`src/rtl/window_scheduler.sv`:
```
// window_scheduler: slices a base stream into overlapping windows and sequences one
// window_hasher per window (reset, start, wait for done), then offers the captured
// sketch downstream over a valid/ready handshake.
module window_scheduler #(
    parameter int unsigned SKETCH_SIZE    = 16,
    parameter int unsigned NUM_OF_BUCKETS = 256,
    parameter int unsigned WINDOW_SIZE    = 128,
    parameter int unsigned STRIDE         = 64,
    parameter int unsigned INDEX_WIDTH    = 16,
    localparam int unsigned EntryW        = $clog2(NUM_OF_BUCKETS)
) (
    input  logic                                 clk,
    input  logic                                 reset_window_scheduler,
    input  logic [1:0]                           base_in,
    input  logic                                 base_valid,
    input  logic                                 base_last,
    output logic                                 base_ready,
    output logic [WINDOW_SIZE-1:0][1:0]          window,
    output logic                                 reset_window_hasher,
    output logic                                 ready_for_hashing,
    input  logic [SKETCH_SIZE-1:0][EntryW-1:0]   hashed_sketch,
    input  logic                                 hashing_is_done,
    output logic [SKETCH_SIZE-1:0][EntryW-1:0]   sketch_out,
    output logic                                 sketch_valid,
    input  logic                                 sketch_ready,
    output logic                                 sketch_last,
    output logic [INDEX_WIDTH-1:0]               window_index,
    output logic                                 tail_dropped
);

    localparam int unsigned CntW = $clog2(WINDOW_SIZE + 1);

    localparam logic [CntW-1:0]        WinCnt    = CntW'(WINDOW_SIZE);
    localparam logic [CntW-1:0]        StrideCnt = CntW'(STRIDE);
    localparam logic [CntW-1:0]        CntOne    = CntW'(1);
    localparam logic [INDEX_WIDTH-1:0] IdxOne    = INDEX_WIDTH'(1);

    localparam logic [2:0] StFill     = 3'd0;
    localparam logic [2:0] StHashRst  = 3'd1;
    localparam logic [2:0] StHashGo   = 3'd2;
    localparam logic [2:0] StHashWait = 3'd3;
    localparam logic [2:0] StEmit     = 3'd4;

    logic [2:0]                         state_q, state_d;
    logic [CntW-1:0]                    fill_cnt_q, fill_cnt_d;
    logic                               have_window_q, have_window_d;
    logic                               last_pending_q, last_pending_d;
    logic [INDEX_WIDTH-1:0]             window_index_q, window_index_d;
    logic [WINDOW_SIZE-1:0][1:0]        window_q, window_d;
    logic [SKETCH_SIZE-1:0][EntryW-1:0] sketch_q, sketch_d;
    logic                               tail_dropped_q, tail_dropped_d;

    logic [CntW-1:0] fill_next;
    logic            trigger;

    // Count includes the base being accepted; first window needs a full load,
    // later ones only STRIDE fresh bases.
    assign fill_next = fill_cnt_q + CntOne;
    assign trigger   = have_window_q ? (fill_next == StrideCnt) : (fill_next == WinCnt);

    // Next-state logic for the sequencing FSM and its datapath registers
    always_comb begin
        state_d        = state_q;
        fill_cnt_d     = fill_cnt_q;
        have_window_d  = have_window_q;
        last_pending_d = last_pending_q;
        window_index_d = window_index_q;
        window_d       = window_q;
        sketch_d       = sketch_q;
        tail_dropped_d = 1'b0;

        case (state_q)
            StFill: begin
                if (base_valid) begin
                    window_d = {base_in, window_q[WINDOW_SIZE-1:1]};
                    if (trigger) begin
                        fill_cnt_d     = '0;
                        have_window_d  = 1'b1;
                        last_pending_d = base_last;
                        state_d        = StHashRst;
                    end else if (base_last) begin
                        // Read ended mid-window: discard the partial and start afresh
                        tail_dropped_d = 1'b1;
                        fill_cnt_d     = '0;
                        have_window_d  = 1'b0;
                        window_index_d = '0;
                    end else begin
                        fill_cnt_d = fill_next;
                    end
                end
            end
            StHashRst: state_d = StHashGo;
            StHashGo:  state_d = StHashWait;
            StHashWait: begin
                if (hashing_is_done) begin
                    sketch_d = hashed_sketch;
                    state_d  = StEmit;
                end
            end
            StEmit: begin
                if (sketch_ready) begin
                    if (last_pending_q) begin
                        window_index_d = '0;
                        have_window_d  = 1'b0;
                        last_pending_d = 1'b0;
                    end else begin
                        window_index_d = window_index_q + IdxOne;
                    end
                    state_d = StFill;
                end
            end
            default: state_d = StFill;
        endcase
    end

    // State registers with asynchronous reset
    always_ff @(posedge clk or posedge reset_window_scheduler) begin
        if (reset_window_scheduler) begin
            state_q        <= StFill;
            fill_cnt_q     <= '0;
            have_window_q  <= 1'b0;
            last_pending_q <= 1'b0;
            window_index_q <= '0;
            window_q       <= '0;
            sketch_q       <= '0;
            tail_dropped_q <= 1'b0;
        end else begin
            state_q        <= state_d;
            fill_cnt_q     <= fill_cnt_d;
            have_window_q  <= have_window_d;
            last_pending_q <= last_pending_d;
            window_index_q <= window_index_d;
            window_q       <= window_d;
            sketch_q       <= sketch_d;
            tail_dropped_q <= tail_dropped_d;
        end
    end

    // Outputs decoded from state; hasher stays in reset while we are
    always_comb begin
        base_ready          = (state_q == StFill) && !reset_window_scheduler;
        reset_window_hasher = reset_window_scheduler || (state_q == StHashRst);
        ready_for_hashing   = (state_q == StHashGo);
        sketch_valid        = (state_q == StEmit);
        sketch_last         = (state_q == StEmit) && last_pending_q;
        sketch_out          = sketch_q;
        window              = window_q;
        window_index        = window_index_q;
        tail_dropped        = tail_dropped_q;
    end

endmodule

```
`config.mk`:
```
export PLATFORM = ihp-sg13g2
export DESIGN_NAME = window_scheduler
export DESIGN_NICKNAME = d
export VERILOG_FILES = /design/src/rtl/window_scheduler.sv
export SDC_FILE = /design/constraint.sdc
export NUM_CORES = 1
export LEC_CHECK = 0
export ABC_AREA = 0
export BUFFER_PORTS_ARGS = -buffer_cell sg13g2_buf_1
export CAP_MARGIN = 20
export CORE_UTILIZATION = 50
export CTS_CLUSTER_SIZE = 8
export DETAILED_ROUTE_END_ITERATION = 7
export PLACE_DENSITY = 0.89
export SKIP_CTS_REPAIR_TIMING = 1
export SLEW_MARGIN = 20
export SYNTH_ARGS = -nofsm -noshare
export SYNTH_HDL_FRONTEND = slang
export SYNTH_SLANG_ARGS = --single-unit
```
`constraint.sdc`:
```
create_clock -name clk -period 24 [get_ports clk]
set_input_delay 3.6 -clock clk [delete_from_list [all_inputs] [get_ports clk]]
set_output_delay 3.6 -clock clk [all_outputs]
set_load 0.005 [all_outputs]
```
# Word-level counts from Yosys, hierarchy flattened
# Cells that the tools add are included.
[classes] magnitude_cmp=0 n_eq_ne=14 div_mod_pow=0 reduce_logical=12 muxes=28 n_shift=0 n_mul=0 bitwise_logic=0 addsub=2
[ops] op="$mux 16" count=5
[ops] op="$pmux 16 s2" count=1
[ops] op="$add 16x1->16 const B" count=1
[ops] op="$mux 8" count=2
[ops] op="$pmux 3 s5" count=1
[ops] op="$mux 1" count=13
[ops] op="$mux 3" count=4
[ops] op="$ne 2x2->1 const B" count=5
[ops] op="$reduce_and 5->1" count=2
[ops] op="$add 8x1->8 const B" count=1
[ops] op="$eq 8x7->1 const B" count=1
[ops] op="$eq 8x8->1 const B" count=1
[ops] op="$reduce_and 4->1" count=2
[ops] op="$eq 3x2->1 const B" count=2
[ops] op="$ne 2x1->1 const B" count=2
[ops] op="$pmux 1 s2" count=2
[ops] op="$reduce_and 2->1" count=2
[ops] op="$eq 3x1->1 const B" count=1
[ops] op="$eq 3x3->1 const B" count=1
[ops] op="$logic_not 3->1" count=1
[ops] op="$ne 3x3->1 const B" count=1
[ops] op="$logic_and 1x1->1" count=2
[ops] op="$reduce_bool 2->1" count=1
[ops] op="$logic_not 1->1" count=1
[ops] op="$logic_or 1x1->1" count=1
[word_totals] mem_bits_rw=0 output_inout_bits=406 mem_bits_ro=0 latch_bits=0 inputBits=136 memories=0 regBits=414 word_cells=206

# Depth between registers and ports, before layout
# Gate-level depths: netlist of run 1.
[logic_depth] ltp_word=6 mapped_depth=8 ltp_nobuf=5

# Least setup slack after synthesis of run 1
# Ideal clock, no wire load.
[synth_path] path_kind="input port to output port" startpoint="input port reset_window_scheduler" endpoint="output port reset_window_hasher" required_ps=20400 path_slack_ps=10536 cell_stages=2 path_buffers=0 arrival_ps=9864 path_cell_list="inv_1 o21ai_1"
[synth_between] elab_chain_len=1
[synth_rtl] item="start, declared" line="13" text="input logic reset_window_scheduler,"
[synth_rtl] item="$logic_or 1x1->1" line="142" text="reset_window_hasher = reset_window_scheduler || (state_q == StHashRst);"
[synth_rtl] item="end, declared" line="19" text="output logic reset_window_hasher,"
# No other way between the ends.

# Worst setup path in the final report of run 1
# Ends and elaborated chain as after synthesis.

==> metrics.txt, run 1 <==
Req. time, crit path=20400 ps; Sw Share=19.2%; CTS Buffer Depth=3; Top Ports=542; initial antenna violation count=0; Internal Dissipation=1660 µW; Vias per Instance=6.29; Worst EP arrival=4090 ps; number of H-tree levels=3; Synth area leaders=dfrbpq_1, mux2_1, buf_4, o21ai_1, a21oi_2; CP max stage cell=o21ai_1; worst path cell trace=buf_1 > inv_1 > o21ai_1 > buf_1; post-synth top area cell=dfrbpq_1; number of global-route vias before repair=11400; Post-synth top cells=dfrbpq_1, mux2_1, buf_4; Die Y-Extent=279 µm; tap cells=0; Worst-path clk slew=30 ps; GRT overflow=0; CP Max Fanout=6; Setup crit end kind=output pin; Slew HR=79.9%; NumNets Final=1834; YS warnings=1; Distinct cells, synth=35; hold path depth=2; ant diodes=0; worst-case reg-to-reg path depth=11; Sink Count=414; WS Path Type=in2out; TritonCTS clock tree=done; setup violators final=0; Total Negative Setup Slacks=0 ps; Worst Max-Slew Pin Slew=503 ps; Final Cell Area=0.0365 mm²; Bufs and invs on worst path=3; worst skew pair latency=330 ps; drt pass-1 iters=4; Netlist Area Pre-Place=0.0298 mm²; Initial Util=50.5%; number of routed nets with antenna violations=0; Worst Hold Class=reg2reg; max_cap viols=0; Post-Synthesis Cells=1020; clk root buf=buf_8; Post-DP HPWL=50100 µm; P_sw=394 µW; Critical Path Most Common Cell=buf_1; sequential element share of the synthesized area=68.2%; Layout Skew=10.6 ps; first-pass GRT wire length=93800 µm; ys flop type=dfrbpq_1; global placement routability congestion=0.593; peak supply drop=521 µV; Pwr Density=56.2 mW/mm²; Comb power frac=15.8%; P_leak=1.71 µW; Cell Area, Placed=0.0338 mm²; # DRC=0; share of Yosys cell area claimed by the top area cell type=68.2%; DRT iter0 DRCs=553; syn nets=1156; max-fanout violation count=0; drt total wl=64900 µm; Final min period=7690 ps; Largest delay share family, worst path=buffers and inverters; Row Count=64; Vias=10700; core area=0.0589 mm²; Seq pwr share=57.0%; Synth Area per Inst=29.2 µm²; outcome=complete, no violations; WP depth=4; CTS Buf Count=61; Fin. Hold Viols=0; fraction of layout cells with a size suffix above 1=5.11%; max-slew violations=0; most common cell in the synthesized netlist=dfrbpq_1; crit start category=input pin; Seq cells post-synth=414; Tcrit/Tclk final=32.1%; fillers=2547; power share of the clock group=27.2%; Die Width=279 µm; DR WL/cell=38.1 µm; RSZ-0062 raised after global routing=false; buffers added on ports=541; DIE AREA=0.0778 mm²; Layout area overhead=22.8%; GRT Overall Usage=10.4%; max incr delay on CP=160 ps; largest net degree at the start of global routing=9; Fmax=130 MHz
-- final cells by class --
class | count | area [µm²] | share of cell area, %
Timing Repair Buffer | 676 | 4910 | 13.4
Clock inverter | 1 | 7.26 | 0.0199
Sequential cell | 414 | 20300 | 55.5
Multi-Input combinational cell | 534 | 8520 | 23.3
Clock buffer | 65 | 2750 | 7.53
Inverter | 11 | 61.7 | 0.169
-- metal layers --
layer   wire, µm  global-route usage (%)  vias to the layer above
Metal2     34200                    25.7                     5199
Metal1         -                       -                     5342
Metal3     29600                    16.7                      162
Metal5         0                       0                        -
Metal4      1100                   0.155                        0
-- flip-flops by register name, summed over array words and instances (netlist names) --
name / cells
tail_dropped: 1
window_index: 16
window: 256
state_q: 3
have_window_q: 1
sketch_out: 128
fill_cnt_q: 8
last_pending_q: 1
-- layout by cell type, fill, tap and decap left out, types with 6 or more instances in the layout --
cell type and count:
nand2_1 19, inv_1 10, nand3_1 14, a21oi_2 13
nor2_1 14, a21oi_1 6, dfrbpq_1 414, or3_1 7
buf_8 9, buf_16 56, buf_1 676, mux2_1 390
o21ai_1 32
-- final timing paths --
kind	start	end	slack, ps
max in group asynchronous	reset_window_scheduler	sketch_out[58]$_DFFE_PP0P_	18730
min in group asynchronous	reset_window_scheduler	window[212]$_DFFE_PP0P_	3630
max reg2reg	state_q[2]$_DFFE_PP0P_	window[9]$_DFFE_PP0P_	21530
max	reset_window_scheduler	reset_window_hasher	16310
min reg2reg	fill_cnt_q[5]$_DFFE_PP0P_	fill_cnt_q[5]$_DFFE_PP0P_	290
min	fill_cnt_q[5]$_DFFE_PP0P_	fill_cnt_q[5]$_DFFE_PP0P_	290
-- kinds of logic after synthesis --
family                 count (synthesis)  share of synthesized area, %
multiplexers                         390                          23.8
AND/OR/NAND/NOR                       88                          2.84
XOR/XNOR                               1                        0.0488
flip-flops                           414                          68.2
buffers and inverters                 72                          3.19
AO/OA/AOI/OAI                         55                          1.97
-- worst register-to-register path: stages (launching register included) --
cell,delay [ps]
dfrbpq_1,220
buf_1,170
nor3_1,90
nand2_1,190
buf_1,220
buf_1,230
buf_1,210
buf_1,190
buf_1,170
buf_1,210
buf_1,250
mux2_1,210
-- stage by stage --
step                      total power [µW]  setup WS, ps  hold slack (ps)  util [%]  instances
final                                 2050         16310              288      62.1       1701
after global placement                1480         16310              280      57.4       1635
after CTS                             2050         16260              293      62.1       1701
after floorplan                       1390         10540              268         -       1020
after global routing                  2110         16210              318      62.1       1701
after detailed placement              1490         16260              286      57.4       1635
-- power groups by stage --
stage | clock (µW) | sequential (µW) | combinational (µW)
4_1_cts | 560 | 1170 | 324
2_1_floorplan | 0 | 1190 | 208
3_5_place_dp | 0 | 1170 | 318
5_1_grt | 584 | 1180 | 346
6_report | 558 | 1170 | 325
3_3_place_gp | 0 | 1170 | 311
No activity file was read; power rests on OpenSTA's default activity.
==> run 2: changes to the inputs <==
Settings changed: ABC_AREA 0 to 1, CORE_UTILIZATION 50 to 46, PLACE_DENSITY 0.89 to 0.86.
Clock period 24 ns to 6.7 ns, I/O delays scaled along.
==> run 2 against run 1 <==
Net effect:
- sequential power rose to 4.7 times the previous value
- first-iteration DRC count increased by 19%
- sequential cell count stayed put
- clock power increased to 3.6 times the previous value
- power rose to 4.6 times the previous value
- cell area increased by 0.62%
- wire length up 3.8%
- clock-buffer cell count is the same
==> metrics.txt, run 2 <==
Die Width=288 µm (+3.3%); Sink Count=414 (unchanged); number of global-route vias before repair=13100 (+15%); worst setup path endpoint=window[224]$_DFFE_PP0P_; RR Startpoint=state_q[2]$_DFFE_PP0P_; max reg flops=256 (unchanged); CTS Buf Count=61 (unchanged); commonest non-fill, non-tap cell in the layout=buf_1; tap cells=0 (unchanged); TritonCTS clock tree=done; WS Path Type=in2async; XOR/XNOR Fraction of Synth Area=0.0493% (+0.00047 points); post-synth top area cell=dfrbpq_1; Post-Synthesis Cells=1403 (+38%); Top Ports=542 (unchanged); outcome=complete, no violations; most common cell in the synthesized netlist=dfrbpq_1; GRT Overall Usage=10.3% (-0.087 points); WP depth=10 (+6); Post-synth top cells=dfrbpq_1, nor2_1, inv_1; Post-DP HPWL=54000 µm (+7.8%); simple-gate share of the synthesized area=9.35% (+6.5 points); Layout Skew=9.09 ps (-1.51 ps); core area=0.0630 mm² (+7.0%); Worst EP arrival=2980 ps (-1110 ps); max_cap viols=0 (unchanged); Final Cell Area=0.0368 mm² (+0.62%); setup violators final=0 (unchanged); mux share of post-synthesis cell area=8.13% (-16 points); Row Count=66 (+3.1%); Total Negative Setup Slacks=0 ps (unchanged); GRT overflow=0 (unchanged); peak supply drop=2870 µV (+450%); Fmax=352 MHz; worst-case reg-to-reg path depth=15 (+4); drt total wl=67300 µm (+3.8%); Cell Area, Placed=0.0340 mm² (+0.67%); CP Max Fanout=8 (+2); Slew HR=83.4% (+3.5 points); Die Y-Extent=288 µm (+3.3%); Layout Utilization=58.4% (-3.7 points); Synth Area per Inst=21.0 µm² (-28%); Final min period=2840 ps; worst skew pair latency=330 ps (about the same); ys flop type=dfrbpq_1; # DRC=0 (unchanged); Req. time, crit path=6840 ps (-13560 ps); largest family of logic cells by synthesized area=simple AND/OR/NAND/NOR gates; Placed Cells=2044 (+25%); compound-cell area share of the yosys netlist=8.52% (+6.6 points); initial antenna violation count=0 (unchanged); syn nets=1539 (+33%); Critical Path Most Common Cell=buf_1; R2R Path End=window[207]$_DFFE_PP0P_; Synth area leaders=dfrbpq_1, mux2_1, a21oi_1, o21ai_1, nor2_1; P_leak=1.94 µW (+14%); DRT iter0 DRCs=658 (+19%); Initial Util=46.8% (-3.8 points); Largest delay share family, worst path=buffers and inverters; share of Yosys cell area claimed by the top area cell type=68.8% (+0.66 points); Worst Setup SP=reset_window_scheduler; worst path cell trace=buf_1 > inv_2 > buf_1 > buf_1 > buf_1 > buf_1 > buf_1 > buf_1 > buf_1 > buf_1; Tcrit/Tclk final=42.3%; drt pass-1 iters=7 (+3); Fin. Hold Viols=0 (unchanged); DR WL/cell=31.9 µm (-16%); Netlist Area Pre-Place=0.0295 mm² (-0.96%); number of H-tree levels=3 (unchanged); first-pass GRT wire length=101000 µm (+7.9%); Layout area overhead=24.7%; CTS Buffer Depth=3 (unchanged); clk root buf=buf_8; sequential element share of the synthesized area=68.8% (+0.66 points); Worst-path clk slew=30 ps (about the same); ant diodes=0 (unchanged); Seq cells post-synth=414 (unchanged); DIE AREA=0.0830 mm² (+6.7%); reg2reg setup slack=4450 ps (-17080 ps); Final Non-Filler Cells=2110 (+24%); RSZ-0062 raised after global routing=false; number of routed nets with antenna violations=0 (unchanged); fraction of layout cells with a size suffix above 1=4.36% (-0.75 points); max-slew violations=0 (unchanged); max-fanout violation count=0 (unchanged); NumNets Final=2243 (+22%); CP max stage cell=buf_1; crit start category=input pin; buffers added on ports=541 (unchanged); Worst Hold Class=reg2reg; Vias=12600 (+18%); Bufs and invs on worst path=10 (+7); Vias per Instance=5.97 (-5.1%); max incr delay on CP=270 ps (+110 ps); Pwr Density=259 mW/mm² (+360%); global placement routability congestion=0.633 (+6.8%); Distinct cells, synth=27 (-23%); most frequent cells in the layout=buf_1, dfrbpq_1, nor2_1; YS warnings=1 (unchanged); fillers=2960 (+16%); largest net degree at the start of global routing=9 (unchanged); Worst Max-Slew Pin Slew=416 ps (-87.4 ps); Setup crit end kind=async pin
run 2: changes by cell type after synthesis, moves of 6 or more:
cell     delta
a21oi_1   +133
a21oi_2    -13
buf_1       +6
buf_2      +46
buf_4      -32
buf_8       -6
inv_1     +142
mux2_1    -258
nand2_1   +123
nand2_2     +9
nor2_1    +139
nor3_1     +11
o21ai_1   +103
or3_1       -7
run 2: power breakdown:
part           total (µW)  internal, µW  switching, µW
clock network        1990          1300            680
registers            5500          4950            544
logic                2050           897           1150
total                9530          7150           2370
run 2: how the worst min path moves through the flow:
stage	from	end	slack [ps]	cells after the start
finish	window[168]$_DFFE_PP0P_	window[168]$_DFFE_PP0P_	300	2
global route	fill_cnt_q[1]$_DFFE_PP0P_	fill_cnt_q[1]$_DFFE_PP0P_	310	2
CTS	fill_cnt_q[1]$_DFFE_PP0P_	fill_cnt_q[1]$_DFFE_PP0P_	300	2
detailed placement	window[168]$_DFFE_PP0P_	window[168]$_DFFE_PP0P_	300	2
global placement	window[0]$_DFFE_PP0P_	window[0]$_DFFE_PP0P_	280	2
floorplan	window[0]$_DFFE_PP0P_	window[0]$_DFFE_PP0P_	280	2
run 2: through the flow:
stage | total power, µW | hold slack, ps | setup slack [ps]
after floorplan | 6400 | 276 | 1390
after global placement | 7380 | 282 | 3620
after detailed placement | 7520 | 295 | 3510
after CTS | 9540 | 302 | 3860
after global routing | 9940 | 313 | 3700
final | 9530 | 298 | 3860
run 2: worst register-to-register path, stage delays in order, from the launching register on:
cell and delay (ps):
dfrbpq_1 220, nor2_1 60, inv_1 60, nor2_1 70
nand2_1 130, buf_1 220, buf_1 160, buf_1 160
buf_1 170, buf_1 170, buf_1 140, buf_1 140
buf_1 140, buf_1 160, nor2_1 60, a21oi_1 70
run 2: cells by family after synthesis:
kind of cell | Yosys count
AO/OA/AOI/OAI | 276
multiplexers | 132
AND/OR/NAND/NOR | 352
flip-flops | 414
XOR/XNOR | 1
buffers and inverters | 228
run 2: metal layers:
metal / routed length [µm] / track usage (%) / up-vias
Metal5: 16 / 0 / -
Metal4: 2250 / 0.364 / 4
Metal3: 29700 / 16.1 / 308
Metal2: 35400 / 26.0 / 5985
Metal1: - / - / 6306
run 2: final cells by class:
type,count,area (µm²),area share (%)
Multi-Input combinational cell,761,7680,20.9
Inverter,155,858,2.33
Timing Repair Buffer,714,5180,14.1
Clock inverter,1,7.26,0.0197
Sequential cell,414,20300,55.2
Clock buffer,65,2750,7.49
==> run 3: changes to the inputs <==
Clock period 6.7 ns to 2.3 ns, I/O delays scaled along.
==> run 3 against run 2 <==
Net effect:
- clock power increased to 2.9 times the previous value
- clock skew rose by 6.5 ps
- register-to-register slack worse by 3800 ps
- sequential cell count stayed put
- worst setup slack got worse by 3200 ps
- non-clock buffer count is 17 higher
- hold slack worse by 110 ps
- critical path depth is 1 lower
- die area unchanged
- sequential power increased to 2.9 times the previous value
- global-route usage is 0.20 points higher
- combinational power grew to 2.9 times the previous value
- critical path type is now reg2reg
==> metrics.txt, run 3 (synthesis gave the netlist of run 2 again) <==
Row Count=66 (unchanged); Layout Skew=15.5 ps (+6.45 ps); Worst-path clk slew=30 ps (about the same); Initial Util=46.8% (unchanged); Die Y-Extent=288 µm (unchanged); GRT overflow=0 (unchanged); buffers added on ports=541 (unchanged); number of routed nets with antenna violations=0 (unchanged); drt pass-1 iters=4 (-3); grt Metal2 use=26.8% (+0.84 points); Top Ports=542 (unchanged); initial antenna violation count=0 (unchanged); fraction of layout cells with a size suffix above 1=4.89% (+0.53 points); crit start category=flop; Metal4 usage=0.282% (-0.082 points); max incr delay on CP=280 ps (about the same); TritonCTS clock tree=done; max reg flops=256 (unchanged); drt total wl=68600 µm (+1.8%); largest net degree at the start of global routing=9 (unchanged); max-fanout violation count=0 (unchanged); pre-CTS setup slack=685 ps (-2820 ps); Final min period=1610 ps; worst skew pair latency=340 ps (about the same); most frequent cells in the layout=buf_1, dfrbpq_1, nor2_1; Fmax=623 MHz; Setup crit end kind=flop; DR WL/cell=32.2 µm (+1.0%); number of global-route vias before repair=13100 (+0.17%); Die Width=288 µm (unchanged); Slew HR=88.7% (+5.2 points); Critical Path Most Common Cell=buf_1; Worst EP arrival=1800 ps (-1180 ps); Largest delay share family, worst path=buffers and inverters; DIE AREA=0.0830 mm² (unchanged); Layout area overhead=25.5%; outcome=complete, no violations; area occupied by registers=0.0203 mm² (unchanged); Post-DP HPWL=55300 µm (+2.6%); Req. time, crit path=2490 ps (-4350 ps); Vias per Instance=6.02 (+0.77%); CP Max Fanout=8 (unchanged); global placement routability congestion=0.669 (+5.7%); max_cap viols=0 (unchanged); P_leak=1.94 µW (-0.17%); GRT Metal3 Usage=16.2% (+0.11 points); Placed Cells=2061 (+0.83%); RSZ-0062 raised after global routing=false; Worst Max-Slew Pin Slew=284 ps (-131 ps); WS Path Type=reg2reg; fillers=2936 (-0.81%); peak supply drop=10200 µV (+260%); first-pass GRT wire length=102000 µm (+1.0%); worst path cell trace=nor2_1 > inv_1 > nor2_1 > nand2_1 > buf_8 > buf_1 > buf_1 > buf_1 > o21ai_1; busiest grt layer=Metal2; Setup WS post-layout=694 ps (-3170 ps); max-slew violations=0 (unchanged); NumNets Final=2260 (+0.76%); commonest non-fill, non-tap cell in the layout=buf_1; core area=0.0630 mm² (unchanged); CP max stage cell=nand2_1; Final Non-Filler Cells=2127 (+0.81%); Layout Utilization=58.7% (+0.35 points); Pwr Density=753 mW/mm² (+190%); Total Negative Setup Slacks=0 ps (unchanged); number of H-tree levels=3 (unchanged); Fin. Hold Viols=0 (unchanged); Tcrit/Tclk final=69.8%; Bufs and invs on worst path=5 (-5); CTS Buffer Depth=3 (unchanged); clk root buf=buf_8; GRT Overall Usage=10.5% (+0.20 points); Sink Count=414 (unchanged); setup violators final=0 (unchanged); # DRC=0 (unchanged); ant diodes=0 (unchanged); CTS Buf Count=61 (unchanged); Vias=12800 (+1.6%); Worst Hold Class=in2reg; DRT iter0 DRCs=859 (+31%); tap cells=0 (unchanged); multi-input logic area=0.00768 mm² (unchanged)
==> run 3: per-stage QoR <==
| stage | area (µm²) | power, µW | hold WS, ps |
|---|---|---|---|
| final | 37000 | 27800 | 192 |
| after detailed placement | 34200 | 22000 | 292 |
| after CTS | 37000 | 27900 | 156 |
| after global routing | 37000 | 29000 | 143 |
| after floorplan | 29500 | 18500 | 276 |
| after global placement | 34200 | 21600 | 279 |
==> run 3: cell type report <==
cell class	count	area share [%]
Timing Repair Buffer	731	14.6
Clock inverter	1	0.0196
Clock buffer	65	7.44
Inverter	155	2.35
Multi-Input combinational cell	761	20.8
Sequential cell	414	54.8
==> run 3: layer usage <==
metal / routed length [µm] / part of all wire (%) / vias to the layer above
Metal1: - / - / 6354
Metal5: 0 / 0 / -
Metal2: 36600 / 53 / 6166
Metal3: 30200 / 44 / 281
Metal4: 1830 / 2.7 / 2
==> run 3: power by group <==
group	total [µW]	internal (µW)	switching, µW
clock	5800	3800	2000
sequential	16100	14400	1640
combinational	5970	2660	3310
total	27800	20900	6950
==> run 3: worst reg2reg max path: stages (launching register included) <==
cell,delay (ps)
dfrbpq_1,190
nor2_1,70
inv_1,60
nor2_1,110
nand2_1,280
buf_8,170
buf_1,130
buf_1,160
buf_1,160
o21ai_1,140
==> run 3: path summary, 6_finish.rpt <==
| kind | start | depth (start not counted) | endpoint | slack, ps |
|---|---|---|---|---|
| setup / recovery | state_q[0]$_DFFE_PP0P_ | 9 | window[52]$_DFFE_PP0P_ | 690 |
| max in group asynchronous | reset_window_scheduler | 6 | sketch_out[75]$_DFFE_PP0P_ | 1250 |
| setup reg to reg | state_q[0]$_DFFE_PP0P_ | 9 | window[52]$_DFFE_PP0P_ | 690 |
| min in group asynchronous | reset_window_scheduler | 4 | window[247]$_DFFE_PP0P_ | 490 |
| hold reg to reg | window[209]$_DFFE_PP0P_ | 2 | window[209]$_DFFE_PP0P_ | 300 |
| hold / removal | base_in[0] | 3 | window[254]$_DFFE_PP0P_ | 190 |
